Note: the PDK is modified. The flow below ran on ASAP7 with modified .lib files, in which the cells' delays, pin capacitances and power were randomly rescaled. The results are therefore not those of the original ASAP7. The other PDK files (.lef, .gds, wire RC) are unchanged.

--- config.mk ---
export PLATFORM = asap7
export DESIGN_NAME = ps2_host_tx
export DESIGN_NICKNAME = d
export VERILOG_FILES = /design/src/rtl/ps2_host_tx.sv
export SDC_FILE = /design/constraint.sdc
export NUM_CORES = 1
export LEC_CHECK = 0
export ABC_AREA = 0
export BUFFER_PORTS_ARGS = -buffer_cell BUFx2_ASAP7_75t_R
export CAP_MARGIN = 5
export CORE_ASPECT_RATIO = 0.8
export CORE_MARGIN = 1
export CORE_UTILIZATION = 30
export CORNER = TC
export CTS_BUF_LIST = BUFx8_ASAP7_75t_R
export CTS_CLUSTER_DIAMETER = 5
export DETAILED_ROUTE_END_ITERATION = 7
export PLACE_DENSITY = 0.53
export SETUP_SLACK_MARGIN = 40.0
export SYNTH_ARGS = -nofsm -noshare
export SYNTH_HDL_FRONTEND = slang
export SYNTH_SLANG_ARGS = --single-unit
export TC_NLDM_LIB_FILES = /design/modified/asap7sc7p5t_AO_RVT_TT_nldm_211120.lib /design/modified/asap7sc7p5t_INVBUF_RVT_TT_nldm_220122.lib /design/modified/asap7sc7p5t_OA_RVT_TT_nldm_211120.lib /design/modified/asap7sc7p5t_SIMPLE_RVT_TT_nldm_211120.lib /design/modified/asap7sc7p5t_SEQ_RVT_TT_nldm_220123.lib
--- constraint.sdc ---
# times in ps, capacitances in fF
create_clock -name CLOCK_50 -period 300 [get_ports CLOCK_50]
set_input_delay 30 -clock CLOCK_50 [delete_from_list [all_inputs] [get_ports CLOCK_50]]
set_output_delay 30 -clock CLOCK_50 [all_outputs]
set_load 0.5 [all_outputs]
--- src/rtl/ps2_host_tx.sv ---
// PS/2 host-to-device transmitter: sends one command byte over open-drain
// PS2_CLK/PS2_DAT and reports device ACK (done) or failure (error).
module ps2_host_tx #(
  parameter int INHIBIT_CYCLES = 6000,
  parameter int TIMEOUT_CYCLES = 750000
) (
  input  logic       CLOCK_50,
  input  logic       reset,
  input  logic       send_valid,
  input  logic [7:0] send_data,
  input  logic       ps2_clk_in,
  input  logic       ps2_dat_in,
  output logic       ps2_clk_oe,
  output logic       ps2_dat_oe,
  output logic       busy,
  output logic       done,
  output logic       error
);

  localparam int MAXC =
    (TIMEOUT_CYCLES > INHIBIT_CYCLES) ?
    TIMEOUT_CYCLES : INHIBIT_CYCLES;
  localparam int CW = $clog2(MAXC + 1);

  typedef enum logic [2:0] {
    S_IDLE,
    S_INHIBIT,
    S_REQ,
    S_SHIFT,
    S_ACK,
    S_WAIT_IDLE
  } state_e;

  state_e        state_q;
  logic [9:0]    shift_q;
  logic [3:0]    idx_q;
  logic [CW-1:0] cnt_q;
  logic          clk_s1_q, clk_s2_q, clk_prev_q;
  logic          dat_s1_q, dat_s2_q;
  logic          clk_oe_q, dat_oe_q;
  logic          busy_q, done_q, error_q;

  logic [CW-1:0] cnt_d;
  logic [9:0]    frame_d;
  logic          fe, tmo, inh_end;
  logic          line_idle, watch, tmo_hit;

  always_ff @(posedge CLOCK_50 or posedge reset) begin
    if (reset) begin
      clk_s1_q   <= 1'b1;
      clk_s2_q   <= 1'b1;
      clk_prev_q <= 1'b1;
      dat_s1_q   <= 1'b1;
      dat_s2_q   <= 1'b1;
    end else begin
      clk_s1_q   <= ps2_clk_in;
      clk_s2_q   <= clk_s1_q;
      clk_prev_q <= clk_s2_q;
      dat_s1_q   <= ps2_dat_in;
      dat_s2_q   <= dat_s1_q;
    end
  end

  always_comb begin
    fe        = clk_prev_q & ~clk_s2_q;
    cnt_d     = cnt_q + 1'b1;
    frame_d   = {1'b1, ~^send_data, send_data};
    tmo       = (cnt_q == CW'(TIMEOUT_CYCLES - 1));
    inh_end   = (cnt_q == CW'(INHIBIT_CYCLES - 1));
    line_idle = clk_s2_q & dat_s2_q;
    watch     = (state_q == S_SHIFT) ||
                (state_q == S_ACK) ||
                (state_q == S_WAIT_IDLE);
    tmo_hit   = watch && !fe && tmo &&
                !((state_q == S_WAIT_IDLE) && line_idle);
  end

  always_ff @(posedge CLOCK_50 or posedge reset) begin
    if (reset) begin
      state_q  <= S_IDLE;
      shift_q  <= '0;
      idx_q    <= '0;
      cnt_q    <= '0;
      clk_oe_q <= 1'b0;
      dat_oe_q <= 1'b0;
      busy_q   <= 1'b0;
      done_q   <= 1'b0;
      error_q  <= 1'b0;
    end else begin
      done_q  <= 1'b0;
      error_q <= 1'b0;
      unique case (state_q)
        S_IDLE: begin
          if (send_valid) begin
            shift_q  <= frame_d;
            busy_q   <= 1'b1;
            clk_oe_q <= 1'b1;
            cnt_q    <= '0;
            state_q  <= S_INHIBIT;
          end
        end
        S_INHIBIT: begin
          if (inh_end) begin
            dat_oe_q <= 1'b1;
            cnt_q    <= '0;
            state_q  <= S_REQ;
          end else begin
            cnt_q <= cnt_d;
          end
        end
        S_REQ: begin
          clk_oe_q <= 1'b0;
          idx_q    <= '0;
          cnt_q    <= '0;
          state_q  <= S_SHIFT;
        end
        S_SHIFT: begin
          if (fe) begin
            dat_oe_q <= ~shift_q[idx_q];
            idx_q    <= idx_q + 1'b1;
            cnt_q    <= '0;
            if (idx_q == 4'd9)
              state_q <= S_ACK;
          end else begin
            cnt_q <= cnt_d;
          end
        end
        S_ACK: begin
          if (fe) begin
            cnt_q <= '0;
            if (!dat_s2_q) begin
              state_q <= S_WAIT_IDLE;
            end else begin
              error_q <= 1'b1;
              busy_q  <= 1'b0;
              state_q <= S_IDLE;
            end
          end else begin
            cnt_q <= cnt_d;
          end
        end
        S_WAIT_IDLE: begin
          if (line_idle) begin
            done_q  <= 1'b1;
            busy_q  <= 1'b0;
            cnt_q   <= '0;
            state_q <= S_IDLE;
          end else if (fe) begin
            cnt_q <= '0;
          end else begin
            cnt_q <= cnt_d;
          end
        end
        default: state_q <= S_IDLE;
      endcase
      // device went silent: drop the lines and give up
      if (tmo_hit) begin
        clk_oe_q <= 1'b0;
        dat_oe_q <= 1'b0;
        error_q  <= 1'b1;
        busy_q   <= 1'b0;
        cnt_q    <= '0;
        state_q  <= S_IDLE;
      end
    end
  end

  assign ps2_clk_oe = clk_oe_q;
  assign ps2_dat_oe = dat_oe_q;
  assign busy       = busy_q;
  assign done       = done_q;
  assign error      = error_q;

endmodule

--- asap7_excerpts/config.mk ---
# Some lines of asap7/config.mk
# The design's config.mk overrides what is set with ?=.
export DONT_USE_CELLS          = *x1p*_ASAP7* *xp*_ASAP7*
export DONT_USE_CELLS          += SDF* ICG*
export IO_PLACER_H             ?= M4
export IO_PLACER_V             ?= M5
export PLACE_DENSITY ?= 0.60
export MIN_ROUTING_LAYER       ?= M2
export MIN_CLK_ROUTING_LAYER   ?= M4
export MAX_ROUTING_LAYER       ?= M7
--- asap7_excerpts/tech.lef ---
# Some lines of asap7/lef/asap7_tech_1x_201209.lef
LAYER M2
  TYPE ROUTING ;
  DIRECTION HORIZONTAL ;
  WIDTH 0.018 ;
  PITCH 0.045 0.036 ;
END M2
LAYER M3
  TYPE ROUTING ;
  DIRECTION VERTICAL ;
  PITCH 0.036 ;
  WIDTH 0.018 ;
END M3
LAYER M4
  TYPE ROUTING ;
  DIRECTION HORIZONTAL ;
  PITCH 0.048 ;
  WIDTH 0.024 ;
END M4
LAYER M5
  TYPE ROUTING ;
  DIRECTION VERTICAL ;
  PITCH 0.048 ;
  WIDTH 0.024 ;
END M5
LAYER M6
  TYPE ROUTING ;
  DIRECTION HORIZONTAL ;
  PITCH 0.064 ;
  WIDTH 0.032 ;
END M6
LAYER M7
  TYPE ROUTING ;
  DIRECTION VERTICAL ;
  PITCH 0.064 ;
  WIDTH 0.032 ;
  TYPE ROUTING ;
  DIRECTION VERTICAL ;
END M7
# Some lines of asap7/lef/asap7sc7p5t_28_R_1x_220121a.lef
SITE asap7sc7p5t
  CLASS CORE ;
  SIZE 0.054 BY 0.270 ;
END asap7sc7p5t
--- asap7_excerpts/setRC.tcl ---
# Some lines of asap7/setRC.tcl
# Resistance in kohm and capacitance in fF, per um of wire. Final timing uses extracted values instead.
set_layer_rc -layer M2 -resistance 4.62311E-02 -capacitance 1.84542E-01
set_layer_rc -layer M3 -resistance 3.63251E-02 -capacitance 1.53955E-01
set_layer_rc -layer M4 -resistance 2.03083E-02 -capacitance 1.89434E-01
set_layer_rc -layer M5 -resistance 1.93005E-02 -capacitance 1.71593E-01
set_layer_rc -layer M6 -resistance 1.18619E-02 -capacitance 1.76146E-01
set_layer_rc -layer M7 -resistance 1.25311E-02 -capacitance 1.47030E-01
set_wire_rc -signal -resistance 3.23151E-02 -capacitance 1.73323E-01
set_wire_rc -clock -resistance 5.13971E-02 -capacitance 1.44549E-01
--- asap7_excerpts/modified/cells.lib ---
/* modified .lib (not the original values) */
/* An excerpt, not the whole library; the values are the modified ones that the flow read. It holds,
   for a selection of cell families, the type with the most total area after synthesis of run 1. It
   also covers part of the worst setup path after layout of run 1. Delay tables are given for some
   arcs of that path, cut to the rows and columns near its slews and loads. Further tables are
   examples, with their first few index points only. All files have the units and conditions of the
   first. Other cells, attributes and tables are omitted. */
/* /design/modified/asap7sc7p5t_AO_RVT_TT_nldm_211120.lib (modified) */
library (asap7sc7p5t_AO_RVT_TT_nldm_211120) {
  delay_model : table_lookup;
  capacitive_load_unit (1,ff);
  leakage_power_unit : "1pW";
  time_unit : "1ps";
  voltage_unit : "1V";
  nom_voltage : 0.7;
  lu_table_template (delay_template_7x7_x1) {
    variable_1 : input_net_transition;
    variable_2 : total_output_net_capacitance;
  }
  cell (AO21x1_ASAP7_75t_R) {
    area : 0.08748;
    leakage_power () {
      value : 94.6397;
    }
    pin (Y) {
      direction : output;
      function : "(A1 * A2) + (B)";
    }
    pin (A1) {
      direction : input;
      capacitance : 0.528224;
    }
    pin (A2) {
      direction : input;
      capacitance : 0.541519;
    }
    pin (B) {
      direction : input;
      capacitance : 0.5422;
    }
  }
  cell (AO21x2_ASAP7_75t_R) {
    area : 0.10206;
    pin (Y) {
      direction : output;
      function : "(A1 * A2) + (B)";
      timing () {
        related_pin : "A2";
        timing_sense : positive_unate;
        timing_type : combinational;
        cell_rise (delay_template_7x7_x1) {
          index_1 ("10, 20, 40");
          index_2 ("5.76, 11.52, 23.04");
          values ( \
            "29.6381, 40.5861, 61.8935", \
            "32.4814, 43.4248, 64.7745", \
            "37.4983, 48.4351, 69.7816" \
          );
        }
      }
    }
    pin (A1) {
      direction : input;
      capacitance : 0.528522;
    }
    pin (A2) {
      direction : input;
      capacitance : 0.54321;
    }
    pin (B) {
      direction : input;
      capacitance : 0.543824;
    }
  }
}
/* /design/modified/asap7sc7p5t_INVBUF_RVT_TT_nldm_220122.lib (modified) */
library (asap7sc7p5t_INVBUF_RVT_TT_nldm_211120) {
  lu_table_template (delay_template_7x7_x1) {
    variable_1 : input_net_transition;
    variable_2 : total_output_net_capacitance;
  }
  cell (BUFx2_ASAP7_75t_R) {
    area : 0.0729;
    leakage_power () {
      value : 160.983;
    }
    pin (Y) {
      direction : output;
      function : "A";
      timing () {
        related_pin : "A";
        timing_sense : positive_unate;
        timing_type : combinational;
        cell_rise (delay_template_7x7_x1) {
          index_1 ("5, 10");
          index_2 ("1.44, 2.88");
          values ( \
            "15.4252, 18.4452", \
            "17.0444, 20.001" \
          );
        }
      }
    }
    pin (A) {
      direction : input;
      capacitance : 0.400709;
    }
  }
  cell (INVx1_ASAP7_75t_R) {
    area : 0.04374;
    leakage_power () {
      value : 82.8773;
    }
    pin (Y) {
      direction : output;
      function : "!A";
      timing () {
        related_pin : "A";
        timing_sense : negative_unate;
        timing_type : combinational;
        cell_rise (delay_template_7x7_x1) {
          index_1 ("5, 10, 20");
          index_2 ("0.72, 1.44, 2.88");
          values ( \
            "5.31851, 7.57776, 11.9931", \
            "6.69851, 8.94424, 13.3309", \
            "8.92676, 11.7568, 16.2967" \
          );
        }
      }
    }
    pin (A) {
      direction : input;
      capacitance : 0.582732;
    }
  }
}
/* /design/modified/asap7sc7p5t_OA_RVT_TT_nldm_211120.lib (modified) */
library (asap7sc7p5t_OA_RVT_TT_nldm_211120) {
  lu_table_template (delay_template_7x7_x1) {
    variable_1 : input_net_transition;
    variable_2 : total_output_net_capacitance;
  }
  cell (OA21x2_ASAP7_75t_R) {
    area : 0.10206;
    leakage_power () {
      value : 245.394;
    }
    pin (Y) {
      direction : output;
      function : "(A1 * B) + (A2 * B)";
      timing () {
        related_pin : "A1";
        timing_sense : positive_unate;
        timing_type : combinational;
        cell_rise (delay_template_7x7_x1) {
          index_1 ("5, 10, 20");
          index_2 ("1.44, 2.88, 5.76");
          values ( \
            "14.7244, 17.2989, 21.7673", \
            "15.7861, 18.3588, 22.8217", \
            "18.097, 20.6306, 25.1013" \
          );
        }
      }
    }
    pin (A1) {
      direction : input;
      capacitance : 0.404919;
    }
    pin (A2) {
      direction : input;
      capacitance : 0.42697;
    }
    pin (B) {
      direction : input;
      capacitance : 0.418037;
    }
  }
}
/* /design/modified/asap7sc7p5t_SIMPLE_RVT_TT_nldm_211120.lib (modified) */
library (asap7sc7p5t_SIMPLE_RVT_TT_nldm_211120) {
  lu_table_template (delay_template_7x7_x1) {
    variable_1 : input_net_transition;
    variable_2 : total_output_net_capacitance;
  }
  power_lut_template (power_template_7x7_x1) {
    variable_1 : input_transition_time;
    variable_2 : total_output_net_capacitance;
  }
  cell (AND3x1_ASAP7_75t_R) {
    area : 0.08748;
    leakage_power () {
      value : 134.011;
    }
    pin (Y) {
      direction : output;
      function : "(A * B * C)";
      internal_power () {
        related_pin : "C";
        rise_power (power_template_7x7_x1) {
          index_1 ("5, 10, 20");
          index_2 ("0.72, 1.44");
          values ( \
            "0.0615359, 0.0642202", \
            "0.0595123, 0.0620736", \
            "0.0565291, 0.0588529" \
          );
        }
      }
    }
    pin (A) {
      direction : input;
      capacitance : 0.57796;
    }
    pin (B) {
      direction : input;
      capacitance : 0.541955;
    }
    pin (C) {
      direction : input;
      capacitance : 0.541244;
    }
  }
  cell (AND4x1_ASAP7_75t_R) {
    area : 0.10206;
    pin (Y) {
      direction : output;
      function : "(A * B * C * D)";
      timing () {
        related_pin : "D";
        timing_sense : positive_unate;
        timing_type : combinational;
        cell_rise (delay_template_7x7_x1) {
          index_1 ("20, 40");
          index_2 ("1.44, 2.88, 5.76");
          values ( \
            "23.8977, 28.502, 36.6054", \
            "25.6504, 30.2709, 38.3926" \
          );
        }
      }
    }
    pin (A) {
      direction : input;
      capacitance : 0.582728;
    }
    pin (B) {
      direction : input;
      capacitance : 0.541471;
    }
    pin (C) {
      direction : input;
      capacitance : 0.538318;
    }
    pin (D) {
      direction : input;
      capacitance : 0.556423;
    }
  }
  cell (NAND2x1_ASAP7_75t_R) {
    area : 0.08748;
    leakage_power () {
      value : 76.6378;
    }
    pin (Y) {
      direction : output;
      function : "(!A) + (!B)";
      timing () {
        related_pin : "A";
        timing_sense : negative_unate;
        timing_type : combinational;
        cell_rise (delay_template_7x7_x1) {
          index_1 ("5, 10, 20");
          index_2 ("0.72, 1.44, 2.88");
          values ( \
            "9.6507, 12.4074, 17.7842", \
            "11.246, 14.0932, 19.4521", \
            "14.6482, 17.4417, 22.8669" \
          );
        }
      }
      internal_power () {
        related_pin : "B";
        rise_power (power_template_7x7_x1) {
          index_1 ("5, 10, 20");
          index_2 ("0.72, 1.44, 2.88");
          values ( \
            "0.141543, 0.147174, 0.151734", \
            "0.135975, 0.140386, 0.145489", \
            "0.130466, 0.133823, 0.138907" \
          );
        }
      }
    }
    pin (A) {
      direction : input;
      capacitance : 0.782245;
    }
    pin (B) {
      direction : input;
      capacitance : 0.782361;
    }
  }
  cell (NOR2x1_ASAP7_75t_R) {
    area : 0.08748;
    leakage_power () {
      value : 80.4215;
    }
    pin (Y) {
      direction : output;
      function : "(!A * !B)";
      timing () {
        related_pin : "A";
        timing_sense : negative_unate;
        timing_type : combinational;
        cell_fall (delay_template_7x7_x1) {
          index_1 ("40, 80");
          index_2 ("0.72, 1.44");
          values ( \
            "12.6764, 15.3929", \
            "17.1405, 20.586" \
          );
        }
      }
    }
    pin (A) {
      direction : input;
      capacitance : 1.07146;
    }
    pin (B) {
      direction : input;
      capacitance : 1.08838;
    }
  }
  cell (NOR3x1_ASAP7_75t_R) {
    area : 0.16038;
    pin (Y) {
      direction : output;
      function : "(!A * !B * !C)";
      timing () {
        related_pin : "A";
        timing_sense : negative_unate;
        timing_type : combinational;
        cell_rise (delay_template_7x7_x1) {
          index_1 ("10, 20, 40");
          index_2 ("1.44, 2.88, 5.76, 11.52");
          values ( \
            "9.50649, 13.5388, 21.5354, 37.4377", \
            "11.5067, 15.5562, 23.6053, 39.4823", \
            "14.3599, 19.5246, 27.8464, 43.828" \
          );
        }
      }
    }
    pin (A) {
      direction : input;
      capacitance : 1.40795;
    }
    pin (B) {
      direction : input;
      capacitance : 1.36768;
    }
    pin (C) {
      direction : input;
      capacitance : 1.32166;
    }
  }
  cell (OR3x1_ASAP7_75t_R) {
    area : 0.08748;
    leakage_power () {
      value : 96.8108;
    }
    pin (Y) {
      direction : output;
      function : "(A) + (B) + (C)";
    }
    pin (A) {
      direction : input;
      capacitance : 0.526443;
    }
    pin (B) {
      direction : input;
      capacitance : 0.492225;
    }
    pin (C) {
      direction : input;
      capacitance : 0.49248;
    }
  }
  cell (OR5x1_ASAP7_75t_R) {
    area : 0.11664;
    pin (Y) {
      direction : output;
      function : "(A) + (B) + (C) + (D) + (E)";
      timing () {
        related_pin : "C";
        timing_sense : positive_unate;
        timing_type : combinational;
        cell_fall (delay_template_7x7_x1) {
          index_1 ("20, 40");
          index_2 ("2.88, 5.76");
          values ( \
            "35.3658, 42.5992", \
            "37.7215, 44.959" \
          );
        }
      }
    }
    pin (A) {
      direction : input;
      capacitance : 0.459828;
    }
    pin (B) {
      direction : input;
      capacitance : 0.418004;
    }
    pin (C) {
      direction : input;
      capacitance : 0.416525;
    }
    pin (D) {
      direction : input;
      capacitance : 0.417086;
    }
    pin (E) {
      direction : input;
      capacitance : 0.45029;
    }
  }
  cell (TIEHIx1_ASAP7_75t_R) {
    area : 0.04374;
    leakage_power () {
      value : 0.973285;
    }
    pin (H) {
      direction : output;
      function : "1";
    }
  }
  cell (XNOR2x2_ASAP7_75t_R) {
    area : 0.16038;
    leakage_power () {
      value : 267.287;
    }
    pin (Y) {
      direction : output;
      function : "(A * B) + (!A * !B)";
      timing () {
        related_pin : "A";
        timing_sense : positive_unate;
        timing_type : combinational;
        when : "B";
        cell_rise (delay_template_7x7_x1) {
          index_1 ("5, 10, 20");
          index_2 ("1.44, 2.88, 5.76");
          values ( \
            "15.4174, 18.0193, 22.4877", \
            "16.2303, 18.8319, 23.3011", \
            "17.8131, 20.4061, 24.8586" \
          );
        }
      }
    }
    pin (A) {
      direction : input;
      capacitance : 0.778124;
    }
    pin (B) {
      direction : input;
      capacitance : 0.752278;
    }
  }
}
/* /design/modified/asap7sc7p5t_SEQ_RVT_TT_nldm_220123.lib (modified) */
library (asap7sc7p5t_SEQ_RVT_TT_nldm_220123) {
  lu_table_template (delay_template_7x7) {
    variable_1 : input_net_transition;
    variable_2 : total_output_net_capacitance;
  }
  power_lut_template (passive_power_template_7x1) {
    variable_1 : input_transition_time;
  }
  cell (DFFASRHQNx1_ASAP7_75t_R) {
    area : 0.37908;
    leakage_power () {
      value : 320.296;
    }
    pin (QN) {
      direction : output;
      function : "IQN";
      timing () {
        related_pin : "CLK";
        timing_sense : non_unate;
        timing_type : rising_edge;
        cell_fall (delay_template_7x7) {
          index_1 ("5, 10, 20");
          index_2 ("1.44, 2.88, 5.76");
          values ( \
            "62.2023, 71.9212, 86.2905", \
            "64.048, 73.7716, 88.1407", \
            "67.6421, 77.3676, 91.7393" \
          );
        }
      }
    }
    pin (CLK) {
      direction : input;
      capacitance : 0.462899;
      internal_power () {
        when : "(!D * !RESETN * !SETN * !QN)";
        rise_power (passive_power_template_7x1) {
          index_1 ("5, 10, 20");
          values ( \
            "0.256333, 0.253544, 0.248859" \
          );
        }
      }
    }
    pin (D) {
      direction : input;
      capacitance : 0.561679;
    }
    pin (RESETN) {
      direction : input;
      capacitance : 0.73979;
    }
    pin (SETN) {
      direction : input;
      capacitance : 1.07945;
    }
    ff (IQN,IQNN) {
      clear : "!SETN";
      clocked_on : "CLK";
      next_state : "!D";
      preset : "!RESETN";
    }
  }
}
(results with the modified .lib)
======== Word-level counts from Yosys, hierarchy flattened ========
Index checks and enable logic that the tools add are counted.
operators by class
  add/subtract/negate cells ............... 2
  multiply operators ...................... 0
  div/mod/pow operators ................... 0
  magnitude comparators ................... 1
  equal/unequal tests ..................... 16
  shift operators ......................... 0
  multiplexer cells ....................... 37
  bitwise operators ....................... 4
  reductions and logical operators ........ 23
operators with widths
  cell                                                                           count
  20-bit two-way mux                                                             5
  20-bit one-hot mux with 5 select lines                                         1
  3-bit two-way mux                                                              8
  20-bit by 1-bit adder with 20-bit output (second input constant)               1
  20-bit by 13-bit == test with 1-bit output (second input constant)             1
  20-bit == test (second input constant)                                         1
  3-bit != test (second input constant)                                          6
  3-bit one-hot mux with 6 select lines                                          1
  1-bit two-way mux                                                              16
  4-bit one-hot mux with 2 select lines                                          1
  2-bit AND reduction                                                            4
  8-bit XNOR reduction                                                           1
  3-bit by 2-bit == test with 1-bit output (second input constant)               2
  3-bit == test (second input constant)                                          2
  6-bit AND reduction                                                            1
  3-bit nonzero test                                                             2
  6-bit nonzero test                                                             1
  4-bit by 5-bit less-than comparator with 1-bit output (second input constant)  1
  5-bit AND reduction                                                            1
  4-bit by 1-bit adder with 4-bit output (second input constant)                 1
  1-bit binary-select mux with 4-bit select                                      1
  4-bit == test (second input constant)                                          1
  1-bit logical AND                                                              4
  4-bit two-way mux                                                              1
  other kinds (14)                                                               19
word-level totals
  register bits after elaboration ......... 47
  bits in latches ......................... 0
  bits in writable memories ............... 0
  memory bits (read-only) ................. 0
  bits of input ports ..................... 13
  logic and storage cells ................. 97
  memories kept ........................... 0

======== Logic depth before layout (Yosys ltp) ========
Gate-level depths: netlist of run 1.
  word-level depth ........................ 8
  gate-level depth with buffers ........... 9

======== Least setup slack after synthesis of run 1 ========
No wires, ideal clock.
  path kind ............................... register to register
  start point ............................. register state_q[2]
  end point ............................... register cnt_q[19]
  setup time .............................. 19.6 ps
  arrival time ............................ 224.6 ps
  required time ........................... 280.4 ps
  slack ................................... 55.8 ps
  stages on the path, launching flop included .. 8
  buffers on the path ..................... 2
  period minus slack after synthesis ...... 244.2 ps
  path through ............................ DFFASRHQNx1 -> BUFx3 -> AO31x2 -> BUFx3 -> OR5x1 -> OR4x1 -> XNOR2x1 -> AND2x2
between the ends
  longest elaborated chain between the ends .. 8
  elaborated cells between the ends (all ways) .. 19
  those cells by class .................... eq/ne (6); mux (2); reduce/logical (11)
ends and longest elaborated chain
  element                                                                    line        source
  start, declared                                                            34          state_e state_q;
  start signal, assigned                                                     80          state_q <= S_IDLE;
  start signal, assigned                                                     99          state_q <= S_INHIBIT;
  start signal, assigned                                                     106         state_q <= S_REQ;
  3-bit by 2-bit == test with 1-bit output or 3-bit == test (tied branches)  71, 92, 72
  1-bit logical OR                                                           71          watch = (state_q == S_SHIFT) ||
  1-bit logical OR                                                           72          (state_q == S_ACK) ||
  1-bit logical AND (3 in series)                                            74          tmo_hit = watch && !fe && tmo &&
  6-bit nonzero test (no line) or 3-bit != test (tied branches)              -
  2-bit AND reduction (no line)                                              -
  end signal, assigned                                                       108         cnt_q <= cnt_d;
  end signal, assigned                                                       125         cnt_q <= cnt_d;
  end signal, assigned                                                       139         cnt_q <= cnt_d;
  end, declared                                                              37          logic [CW-1:0] cnt_q;
Parallel ways exist; a longest one is shown, timed or not.
A chain may end at the register's enable or synchronous reset.

======== Worst setup path in the final report of run 1 ========
  start point ............................. register cnt_q[2]
  end point ............................... register cnt_q[5]
between the ends
  longest elaborated chain between the ends .. 5
  elaborated cells between the ends (all ways) .. 13
  those cells by class .................... add/sub (1); eq/ne (3); mux (5); reduce/logical (4)
ends and longest elaborated chain
  element                                                                     line     source
  20-bit by 1-bit adder with 20-bit output or 20-bit == test (tied branches)  66, 68
  20-bit two-way mux or 1-bit logical AND (tied branches)                     -
  20-bit two-way mux or 1-bit logical AND (tied branches)                     143, 74
  20-bit one-hot mux with 5 select lines, or another cell as far along        92       unique case (state_q)
  20-bit two-way mux or 2-bit AND reduction (tied branches)                   -
Parallel ways exist; a longest one is shown, timed or not.

======== Cells and area after synthesis of run 1, for the excerpt's cell types ========
instances and area
  cell                           count  area (um2)
  DFFASRHQNx1                    47     17.817
  NAND2x1                        28     2.449
  AND3x1                         22     1.925
  XNOR2x2                        10     1.604
  INVx1                          33     1.443
  OA21x2                         14     1.429
  OR3x1                          16     1.400
  BUFx2                          18     1.312
  AO21x1                         11     0.962
  NOR2x1                         10     0.875
  AND4x1                         7      0.714
  NOR3x1                         4      0.642
  OR5x1                          3      0.350
  TIEHIx1                        1      0.044
  types not in the excerpt (22)  76     8.763
  all cells                      300    41.728

======== Slew, load and delay along the final worst setup path of run 1 ========
Extracted parasitics: loads include the wires, and delays are computed at the effective capacitance, not at the whole load.
start of the path
  path kind ............................... register to register
  launch clock arrival .................... 43.4 ps
arcs
  cell         timing arc  edge in and out  wire delay to the input (ps)  slew at the input (ps)  fanout  load capacitance (fF)  cell delay (ps)
  DFFASRHQNx1  CLK to QN   rise to fall     0.0                           16.8                    4       2.68                   74.8
  OR5x1        C to Y      fall to fall     0.2                           39.7                    4       3.50                   39.0
  NOR3x1       A to Y      fall to rise     0.5                           22.9                    4       3.24                   16.8
  AND4x1       D to Y      rise to rise     0.7                           26.6                    3       2.39                   27.3
  AO21x2       A2 to Y     rise to rise     0.4                           19.6                    7       8.69                   37.0
  NOR2x1       A to Y      rise to fall     2.1                           42.7                    2       1.43                   15.6
  AO221x2      B1 to Y     fall to fall     0.2                           15.8                    1       0.91                   32.3
at the end point
  arrival time ............................ 290.6 ps
  required time ........................... 338.7 ps
  slack ................................... 48.1 ps

(results with the modified .lib)
==> results.ini, run 1 <==
[outcome]
status=complete, no violations

[layout]
layout.nets=383
fill_cells=672
syn_to_final_growth_pct=15.30
finalInstanceArea_sq_um=48.11
multi_input_area_sq_um=19.96
diodes=0
final-seq-area_sq_um=17.82
drive_above_1_share=0.3208

[timing]
fin_crit_sh=0.8398
setup_viol=0
worstMarginPinSlew_ps=120.4
min_period_ps=251.9
fin_skew_ps=3.044
setup_tns_ps=0
timing.slew.headroom=0.6238
hold_viol=0
fmax_mhz=3969
final_max_slew_viol_count=0
grt_setup_unrepaired=false

[synth]
synthDistinctLibCells=36
yosys_register_bits=47
post-synth-top-area-cell=DFFASRHQNx1
synth_top_cell_area_share=0.4270
yosysWarnings=1
syn_area_per_cell_sq_um=0.1391
async_flop_share=1.000
synthFlopType=DFFASRHQNx1
synth_area_leaders=DFFASRHQNx1, NAND2x1, AND3x1
synthesis.area_sq_um=41.73
seq_area_frac_synth=0.4270
synthCells=300

[worst_setup_path]
cp_top_family=simple AND/OR/NAND/NOR gates
rr_worst_depth=6
crit_required_ps=339
crit_buf_inv=0
worstSetupPathType=reg2reg
r2r-start=cnt_q[2]$_DFFE_PP0P_
worst_setup_path_end_kind=flip-flop
ff2ff_setup_slack_ps=48
cp_slowest_stage_delay_ps=75
slowest_stage=DFFASRHQNx1
cp_cell_sequence=OR5x1 > NOR3x1 > AND4x1 > AO21x2 > NOR2x1 > AO221x2
crit_arrival_ps=291
critPathLaunchType=flip-flop
crit_fanout=7
reg2reg_to=cnt_q[5]$_DFFE_PP0P_

[floorplanning]
row_count=38
die-area_sq_um=190.5
ios=18
core_sq_um=134.6
start_util=0.3099
die_h_um=12.55
die_x_um=15.19

[placement]
gp_congestion=0.5746
hpwlAfterDp_um=566.4
place_area_sq_um=45.53
portBuffers=17

[detailed_routing]
ant_nets=0
vias_per_cell=6.282
wl_per_cell_um=1.740
drt_drc_violations_left=0
drt-initial-drc-count=66
wl_um=778
drtPass1Iterations=3
vias=2808

[global_routing]
grt_pass1_vias=2497
grt_overflow=0
grt_pass1_wl_mm=1.242
grt_usage=0.04976
grt_max_degree=25

[min_path]
hp-class=in2reg
hp-start=send_data[1]
holdPathEnd=shift_q[1]$_DFFE_PP0P_
min_path_cells=2

[clock_network]
clock-sinks=47
htreeDepth=2
cts_tree=built
clk_latency_ps=44
cts_max_path_buffers=2
cts_root_buffer=BUFx8
cts_buffers=5
clk_pin_slew_ps=17

[run]
drv_cap=0

[power_and_ir_drop]
clock_power_share=0.275
p_leak_nw=40.03
p_int_mw=0.3101
seq_power_share=0.380
total_power_mw=0.4826
ir_worst_vdd_mv=2.523
sw_frac_of_total=0.3573
power_density_mw_per_mm2=10030
power_switching_mw=0.1724
comb_power_share=0.345

[layout make-up]
| class | instances | area share |
|---|---|---|
| clock buffers | 5 | 0.01818 |
| tie cells | 47 | 0.04273 |
| clock inverters | 3 | 0.004848 |
| multi-input cells | 191 | 0.4148 |
| inverters | 33 | 0.03000 |
| repair buffers | 45 | 0.07303 |
| well taps | 76 | 0.04606 |
| flip-flops and latches | 47 | 0.3703 |
[placed cells by master (no fill, tap or decap), types with 2 or more instances in the layout]
master	synthesis	final
OR5x1	3	3
AND3x1	22	22
AO221x1	2	2
AOI21x1	2	2
OAI21x1	6	7
OR4x1	9	8
AND2x2	13	13
BUFx3	8	16
NOR2x1	10	10
XNOR2x2	10	10
OA21x2	14	14
AND4x1	7	6
NAND2x1	28	29
OR2x2	8	8
BUFx8	0	5
INVx4	0	2
AO32x1	2	2
TIEHIx1	1	47
OA211x2	6	6
NOR3x1	4	4
AND4x2	1	2
DFFASRHQNx1	47	47
AO21x1	11	10
AO221x2	2	2
XOR2x2	5	5
BUFx2	18	29
OR3x1	16	16
INVx1	33	33
OR4x2	1	2
[cell families (layout without fill, tap and decap cells)]
group / after synthesis / count (layout) / synth area share
other: 1 / 47 / 0.001048
and+or+nand+nor: 124 / 125 / 0.2781
DFF: 47 / 47 / 0.4270
buffers and inverters: 63 / 86 / 0.09958
xor gates and xnor gates: 16 / 16 / 0.06184
AOI/OAI and AO/OA: 49 / 50 / 0.1324
[power by group through the flow]
stage          clock [mW]  combinational, mW  sequential [mW]
6_report            0.133              0.166            0.184
5_1_grt             0.142              0.177            0.185
3_3_place_gp            0              0.145            0.189
4_1_cts             0.136              0.157            0.184
3_5_place_dp            0              0.146            0.189
2_1_floorplan           0              0.160            0.185
[flip-flops by register name, indices dropped and copies added, names as in the netlist]
| signal | cells |
|---|---|
| done | 1 |
| dat_s1_q | 1 |
| error | 1 |
| clk_s2_q | 1 |
| cnt_q | 20 |
| state_q | 3 |
| ps2_clk_oe | 1 |
| clk_prev_q | 1 |
| idx_q | 4 |
| ps2_dat_oe | 1 |
| clk_s1_q | 1 |
| dat_s2_q | 1 |
| shift_q | 10 |
| busy | 1 |
[cell usage after synthesis (2+ instances only)]
cell type,number
OA21x2,14
OA211x2,6
OR5x1,3
NOR2x1,10
BUFx2,18
AND3x1,22
BUFx6f,3
BUFx3,8
AND4x1,7
DFFASRHQNx1,47
AO32x1,2
OR4x1,9
NAND2x1,28
XOR2x2,5
OR2x2,8
AO21x1,11
OAI21x1,6
AOI21x1,2
OR3x1,16
AO221x2,2
AND2x2,13
XNOR2x2,10
INVx1,33
NOR3x1,4
AO221x1,2
[timing repair]
action / CTS / global route
gates cloned: 0 / 2
pin swaps: 0 / 2
gates resized for setup: 1 / 2
setup endpoints to repair: 20 / 20
hold endpoints to repair: 10 / 6
hold buffers: 6 / 6
setup buffers: 2 / 2
[how the worst max path moves through the flow]
stage / start / to / slack (ps) / depth (start not counted)
6_report: cnt_q[2]$_DFFE_PP0P_ / cnt_q[5]$_DFFE_PP0P_ / 48 / 6
3_5_place_dp: state_q[0]$_DFFE_PP0P_ / cnt_q[18]$_DFFE_PP0P_ / 33 / 6
3_3_place_gp: state_q[0]$_DFFE_PP0P_ / cnt_q[18]$_DFFE_PP0P_ / 38 / 6
5_1_grt: state_q[0]$_DFFE_PP0P_ / cnt_q[4]$_DFFE_PP0P_ / 41 / 7
4_1_cts: state_q[2]$_DFFE_PP0P_ / cnt_q[18]$_DFFE_PP0P_ / 40 / 6
2_1_floorplan: state_q[2]$_DFFE_PP0P_ / cnt_q[19]$_DFFE_PP0P_ / 56 / 7
[stage by stage]
| step | instances | hold WS (ps) | utilization | setup WS (ps) |
|---|---|---|---|---|
| global placement | 421 | 33.23 | 0.3382 | 38.05 |
| finish | 447 | 2.218 | 0.3574 | 48.05 |
| floorplan | 346 | 18.90 | - | 55.79 |
| global route | 447 | 0.1996 | 0.3574 | 41.28 |
| detailed placement | 421 | 33.35 | 0.3382 | 33.09 |
| CTS | 437 | 0.2246 | 0.3511 | 40.00 |
[per-layer routing]
layer,global-route usage,wire (um),vias to the layer above
M4,0.01315,51,17
M5,0.01746,22,0
M1,-,-,1092
M3,0.07696,317,120
M7,0,0,-
M2,0.1404,386,1579
M6,0,0,0
(Power assumes the default switching activity.)
==> run 2: changes to the inputs <==
- clock period: 300 -> 250 ps (I/O delays scaled with it)
(results with the modified .lib)
==> run 2 against run 1 <==
- register-to-register slack worse by 42 ps
- non-clock buffer count is 36 higher
- critical path depth is 1 higher
- first-iteration DRC count is 20% lower
- design area is 7.9% higher
- sequential share of layout area is 2.7 points lower
- core utilization is 2.8 points higher
- hold slack better by 6.2 ps
- highest routed layer unchanged
- fmax is 3.3% higher
- critical endpoint is now cnt_q[18]$_DFFE_PP0P_
==> results.ini, run 2 (synthesized netlist as in run 1, its figures left out) <==
[worst_setup_path]
worst_setup_path_end_kind=flip-flop
cp_cell_sequence=BUFx3 > INVx2 > OR3x1 > AO32x1 > AO21x2 > OAI21x1 > AND3x1
critPathLaunchType=flip-flop
crit_required_ps=275  ; -64 ps
cp_slowest_stage_delay_ps=72  ; -3 ps
worstSetupPathType=reg2reg
crit_arrival_ps=269  ; -22 ps
crit_fanout=7  ; unchanged
crit_buf_inv=2  ; +2
cp_top_family=compound AO/OA/AOI/OAI gates
slowest_stage=DFFASRHQNx1

[timing]
fin_skew_ps=2.461  ; -0.5838 ps
timing.slew.headroom=0.5267  ; -0.09710
hold_viol=0  ; unchanged
worstMarginPinSlew_ps=151.5  ; +31.07 ps
setup_viol=0  ; unchanged
fin_crit_sh=0.9756  ; +0.1358
fmax_mhz=4100  ; +3.3%
final_max_slew_viol_count=0  ; unchanged
min_period_ps=243.9  ; -8.038 ps
grt_setup_unrepaired=true

[power_and_ir_drop]
p_int_mw=0.3905  ; +26%
ir_worst_vdd_mv=3.835  ; +52%
comb_power_share=0.380  ; +0.035
power_switching_mw=0.2073  ; +20%
power_density_mw_per_mm2=11510  ; +15%
sw_frac_of_total=0.3467  ; -0.01053
p_leak_nw=50.08  ; +25%
seq_power_share=0.361  ; -0.019
clock_power_share=0.259  ; -0.016

[clock_network]
htreeDepth=2  ; unchanged
cts_tree=built
clock-sinks=47  ; unchanged
cts_buffers=5  ; unchanged
cts_root_buffer=BUFx8
cts_max_path_buffers=2  ; unchanged
clk_pin_slew_ps=16  ; about the same
clk_latency_ps=44  ; about the same

[floorplanning]
core_sq_um=134.6  ; unchanged
ios=18  ; unchanged
row_count=38  ; unchanged
die-area_sq_um=190.5  ; unchanged
die_x_um=15.19  ; unchanged
start_util=0.3099  ; unchanged
die_h_um=12.55  ; unchanged

[layout]
utilization=0.3857  ; +0.02837
regMostFlops=cnt_q
drive_above_1_share=0.3907  ; +0.06991
final_cell_mix=DFFASRHQNx1, TIEHIx1, BUFx3
layout.nets=419  ; +9.4%
diodes=0  ; unchanged
largest_register_ffs=20  ; unchanged
syn_to_final_growth_pct=24.46
finalInstanceArea_sq_um=51.93  ; +7.9%
reg.largest.list=cnt_q (20), shift_q (10), idx_q (4)

[placement]
gp_congestion=0.5489  ; -4.5%
hpwlAfterDp_um=578.2  ; +2.1%
portBuffers=17  ; unchanged
place_area_sq_um=47.52  ; +4.4%

[detailed_routing]
drt-initial-drc-count=53  ; -20%
vias_per_cell=6.193  ; -1.4%
ant_nets=0  ; unchanged
vias=2991  ; +6.5%
drtPass1Iterations=4  ; +1
wl_um=784  ; +0.77%
drt_drc_violations_left=0  ; unchanged
wl_per_cell_um=1.623  ; -6.7%

[global_routing]
grt_usage=0.05196  ; +0.002199
grt_pass1_wl_mm=1.263  ; +1.7%
grt_overflow=0  ; unchanged
grt_pass1_vias=2695  ; +7.9%
grt_max_degree=22  ; -12%

[min_path]
hp-class=in2reg

[run]
drv_cap=0  ; unchanged

[outcome]
status=complete, no violations

[run 2: cell types whose count changed in the layout (fill, tap and decap cells not counted), moves of 2 or more]
| cell | change |
|---|---|
| INVx3 | +3 |
| BUFx3 | +28 |
| INVx4 | -2 |
| NAND2x1 | -2 |
| NAND2x2 | +2 |
| BUFx6f | +7 |
[run 2: worst reg2reg max path: stages (launching register included)]
cell and delay [ps]:
DFFASRHQNx1 72, BUFx3 23, INVx2 5, OR3x1 17, AO32x1 27, AO21x2 39
OAI21x1 23, AND3x1 21
[run 2: power by group through the flow]
stage | sequential (mW) | combinational [mW] | clock [mW]
after floorplan | 0.221 | 0.197 | 0
after global placement | 0.220 | 0.207 | 0
after detailed placement | 0.219 | 0.209 | 0
after CTS | 0.216 | 0.228 | 0.159
after global routing | 0.217 | 0.239 | 0.167
final | 0.216 | 0.227 | 0.155
[run 2: through the flow]
step           total power [mW]  cells  hold slack (ps)  setup WS (ps)  setup TNS [ps]
3_3_place_gp             0.4269    442            28.19          4.451               0
4_1_cts                  0.6026    480            7.253          6.788               0
3_5_place_dp             0.4285    442            28.23          1.552               0
2_1_floorplan            0.4184    346            13.90          11.95               0
6_report                 0.5979    483            8.383          6.090               0
5_1_grt                  0.6234    483            5.716        -0.1434         -0.2953
[run 2: layer usage]
layer  routed length [um]  global-route usage  part of all wire  vias up
M2                    375              0.1381              0.48     1665
M6                      0                   0                 0        0
M5                     23             0.02023             0.029        0
M4                     52             0.01523             0.066       15
M1                      -                   -                 -     1165
M3                    333             0.08483              0.42      146
M7                      0                   0                 0        -
[run 2: path summary, 6_finish.rpt]
kind	slack, ps	depth (start not counted)	startpoint	end
worst min register to register	47	1	dat_s1_q$_DFF_PP1_	dat_s2_q$_DFF_PP1_
worst max-delay path	6	7	state_q[2]$_DFFE_PP0P_	cnt_q[18]$_DFFE_PP0P_
min in group asynchronous	9	2	reset	ps2_clk_oe$_DFFE_PP0P_
worst min-delay path	8	3	ps2_dat_in	dat_s1_q$_DFF_PP1_
max in group asynchronous	158	3	reset	ps2_dat_oe$_DFFE_PP0P_
worst max register to register	6	7	state_q[2]$_DFFE_PP0P_	cnt_q[18]$_DFFE_PP0P_
[run 2: layout make-up]
cell class,instances,area [sq um]
multi-input combinational,191,20.19
sequential,47,17.82
inverter,33,1.487
tap,76,2.216
fill,672,82.70
clock inverter,3,0.1895
timing repair buffer,81,7.100
clock buffer,5,0.8748
tie,47,2.056
[run 2: what timing repair did]
| action | 4_1_cts | 5_1_grt |
|---|---|---|
| hold endpoints to repair | 10 | 0 |
| gates resized for setup | 15 | 1 |
| cloned | 2 | 0 |
| pin swaps | 19 | 8 |
| setup buffers | 16 | 3 |
| endpoints found under the setup margin | 33 | 30 |
| hold buffers | 12 | 0 |
==> run 3: changes to the inputs <==
- clock period: 250 -> 281 ps (I/O delays scaled with it)
(results with the modified .lib)
==> run 3 against run 2 <==
- sequential power fell by 11%
- core utilization fell by 1.4 points
- non-clock buffer count fell by 18
- clock-buffer cell count did not move
- setup slack improved by 26 ps
- critical endpoint is now cnt_q[9]$_DFFE_PP0P_
==> results.ini, run 3 (synthesized netlist as in run 1, its figures left out) <==
[timing]
fin_crit_sh=0.8855  ; -0.09011
min_period_ps=248.8  ; +4.923 ps
final_max_slew_viol_count=0  ; unchanged
fmax_mhz=4019  ; -2.0%
fin_skew_ps=2.282  ; -0.1790 ps
worstMarginPinSlew_ps=93.10  ; -58.36 ps
setup_tns_ps=0  ; unchanged
setup_viol=0  ; unchanged
hold_viol=0  ; unchanged
grt_setup_unrepaired=true
timing.slew.headroom=0.7091  ; +0.1824
final.setup.worst_slack_ps=32.17  ; +26.08 ps

[detailed_routing]
wl_um=816  ; +4.1%
drtPass1Iterations=3  ; -1
vias=2946  ; -1.5%
drt-initial-drc-count=85  ; +60%
ant_nets=0  ; unchanged
vias_per_cell=6.335  ; +2.3%
drt_drc_violations_left=0  ; unchanged
wl_per_cell_um=1.755  ; +8.1%

[power_and_ir_drop]
p_int_mw=0.3504  ; -10%
total_power_mw=0.5355  ; -10%
ir_worst_vdd_mv=2.666  ; -30%
sw_frac_of_total=0.3454  ; -0.001292
seq_power_share=0.358  ; -0.003
power_density_mw_per_mm2=10690  ; -7.2%
comb_power_share=0.391  ; +0.011
clock_power_share=0.251  ; -0.008
power_switching_mw=0.1850  ; -11%
p_leak_nw=44.59  ; -11%

[clock_network]
clock-sinks=47  ; unchanged
clk_latency_ps=43  ; about the same
cts_root_buffer=BUFx8
cts_max_path_buffers=2  ; unchanged
clk_pin_slew_ps=16  ; about the same
cts_tree=built
htreeDepth=2  ; unchanged
cts_buffers=5  ; unchanged

[worst_setup_path]
crit_arrival_ps=274  ; +5 ps
crit_top_cell=NAND2x2
worstSetupPathType=reg2reg
cp_slowest_stage_delay_ps=72  ; about the same
crit_fanout=7  ; unchanged
slowest_stage=DFFASRHQNx1
worst_setup_path_end_kind=flip-flop
cp_cell_sequence=BUFx3 > BUFx6f > NAND2x2 > AO32x1 > AO21x2 > NAND2x2 > AND3x1
cp_top_family=flip-flops
critPathLaunchType=flip-flop
crit_buf_inv=2  ; unchanged
crit_required_ps=306  ; +31 ps

[placement]
placed_cells=427  ; -3.4%
dp_slack_ps=23.57  ; +22.02 ps
gp_congestion=0.5559  ; +1.3%
portBuffers=17  ; unchanged
hpwlAfterDp_um=574.6  ; -0.62%

[floorplanning]
start_util=0.3099  ; unchanged
die_x_um=15.19  ; unchanged
core_sq_um=134.6  ; unchanged
ios=18  ; unchanged
row_count=38  ; unchanged
die_h_um=12.55  ; unchanged
die-area_sq_um=190.5  ; unchanged

[global_routing]
grt_usage=0.05392  ; +0.001963
grt_pass1_wl_mm=1.317  ; +4.3%
grt_pass1_vias=2681  ; -0.52%
grt_overflow=0  ; unchanged
grt_max_degree=20  ; -9.1%

[layout]
final_cell_mix=DFFASRHQNx1, TIEHIx1, INVx1
layout.nets=402  ; -4.1%
fin_cells=465  ; -3.7%
reg.largest.list=cnt_q (20), shift_q (10), idx_q (4)
fill_cells=667  ; -0.74%
syn_to_final_growth_pct=20.06
largest_register_ffs=20  ; unchanged
regMostFlops=cnt_q
drive_above_1_share=0.3573  ; -0.03334
diodes=0  ; unchanged

[min_path]
hp-class=in2async

[run]
drv_cap=0  ; unchanged

[outcome]
status=complete, no violations

## run 3: cell count changes in the layout (fill, tap and decap cells not counted), sizes merged
cell / change
AND4: +1
BUF: -18
INV: -1
## run 3: path summary, 6_finish.rpt
path,start,cells past startpoint,to,slack [ps]
min reg2reg,clk_s1_q$_DFF_PP1_,1,clk_s2_q$_DFF_PP1_,47
min,reset,3,cnt_q[0]$_DFFE_PP0P_,13
min in group CLOCK_50,ps2_clk_in,3,clk_s1_q$_DFF_PP1_,13
max reg2reg,state_q[1]$_DFFE_PP0P_,7,cnt_q[9]$_DFFE_PP0P_,32
max,state_q[1]$_DFFE_PP0P_,7,cnt_q[9]$_DFFE_PP0P_,32
max in group asynchronous,reset,4,state_q[1]$_DFFE_PP0P_,191
## run 3: layer usage
layer,share of wire,up-vias,wire length (um),global-route usage
M1,-,1132,-,-
M4,0.060,20,49,0.01377
M7,0,-,0,0
M2,0.47,1673,387,0.1416
M3,0.44,121,355,0.09223
M6,0,0,0,0
M5,0.029,0,24,0.01917
## run 3: stage by stage
step / util / cell area (sq um) / hold WS, ps
finish: 0.3721 / 50.10 / 12.55
global route: 0.3721 / 50.10 / 11.09
CTS: 0.3704 / 49.86 / 0.6879
detailed placement: 0.3425 / 46.12 / 31.33
global placement: 0.3425 / 46.12 / 31.29
floorplan: - / 43.83 / 17.00
## run 3: tightest hold or removal path, stage by stage
cell   delay [ps]
BUFx2          13
BUFx2          15
INVx1          34
## run 3: power by group through the flow
stage	Clock, mW	Sequential [mW]	Combinational [mW]
after floorplan	0	0.197	0.171
after global placement	0	0.198	0.170
after detailed placement	0	0.198	0.172
after CTS	0.138	0.192	0.209
after global routing	0.144	0.194	0.220
final	0.134	0.192	0.209
## run 3: final cells by class
cell class                      count  area, sq um  share of cell area
Clock inverter                      2       0.1166            0.002328
Sequential cell                    47        17.82              0.3556
Inverter                           33        1.443             0.02881
Tie cell                           47        2.056             0.04104
Timing Repair Buffer               63        5.307              0.1059
Multi-Input combinational cell    192        20.27              0.4045
Tap cell                           76        2.216             0.04424
Clock buffer                        5       0.8748             0.01746
## run 3: what timing repair did
| action | 4_1_cts | 5_1_grt |
|---|---|---|
| gates cloned | 3 | 0 |
| setup buffers | 14 | 1 |
| endpoints found under the hold margin | 15 | 1 |
| gates resized for setup | 10 | 2 |
| endpoints found under the setup margin | 21 | 21 |
| hold buffers | 12 | 1 |
| pin swaps | 22 | 4 |
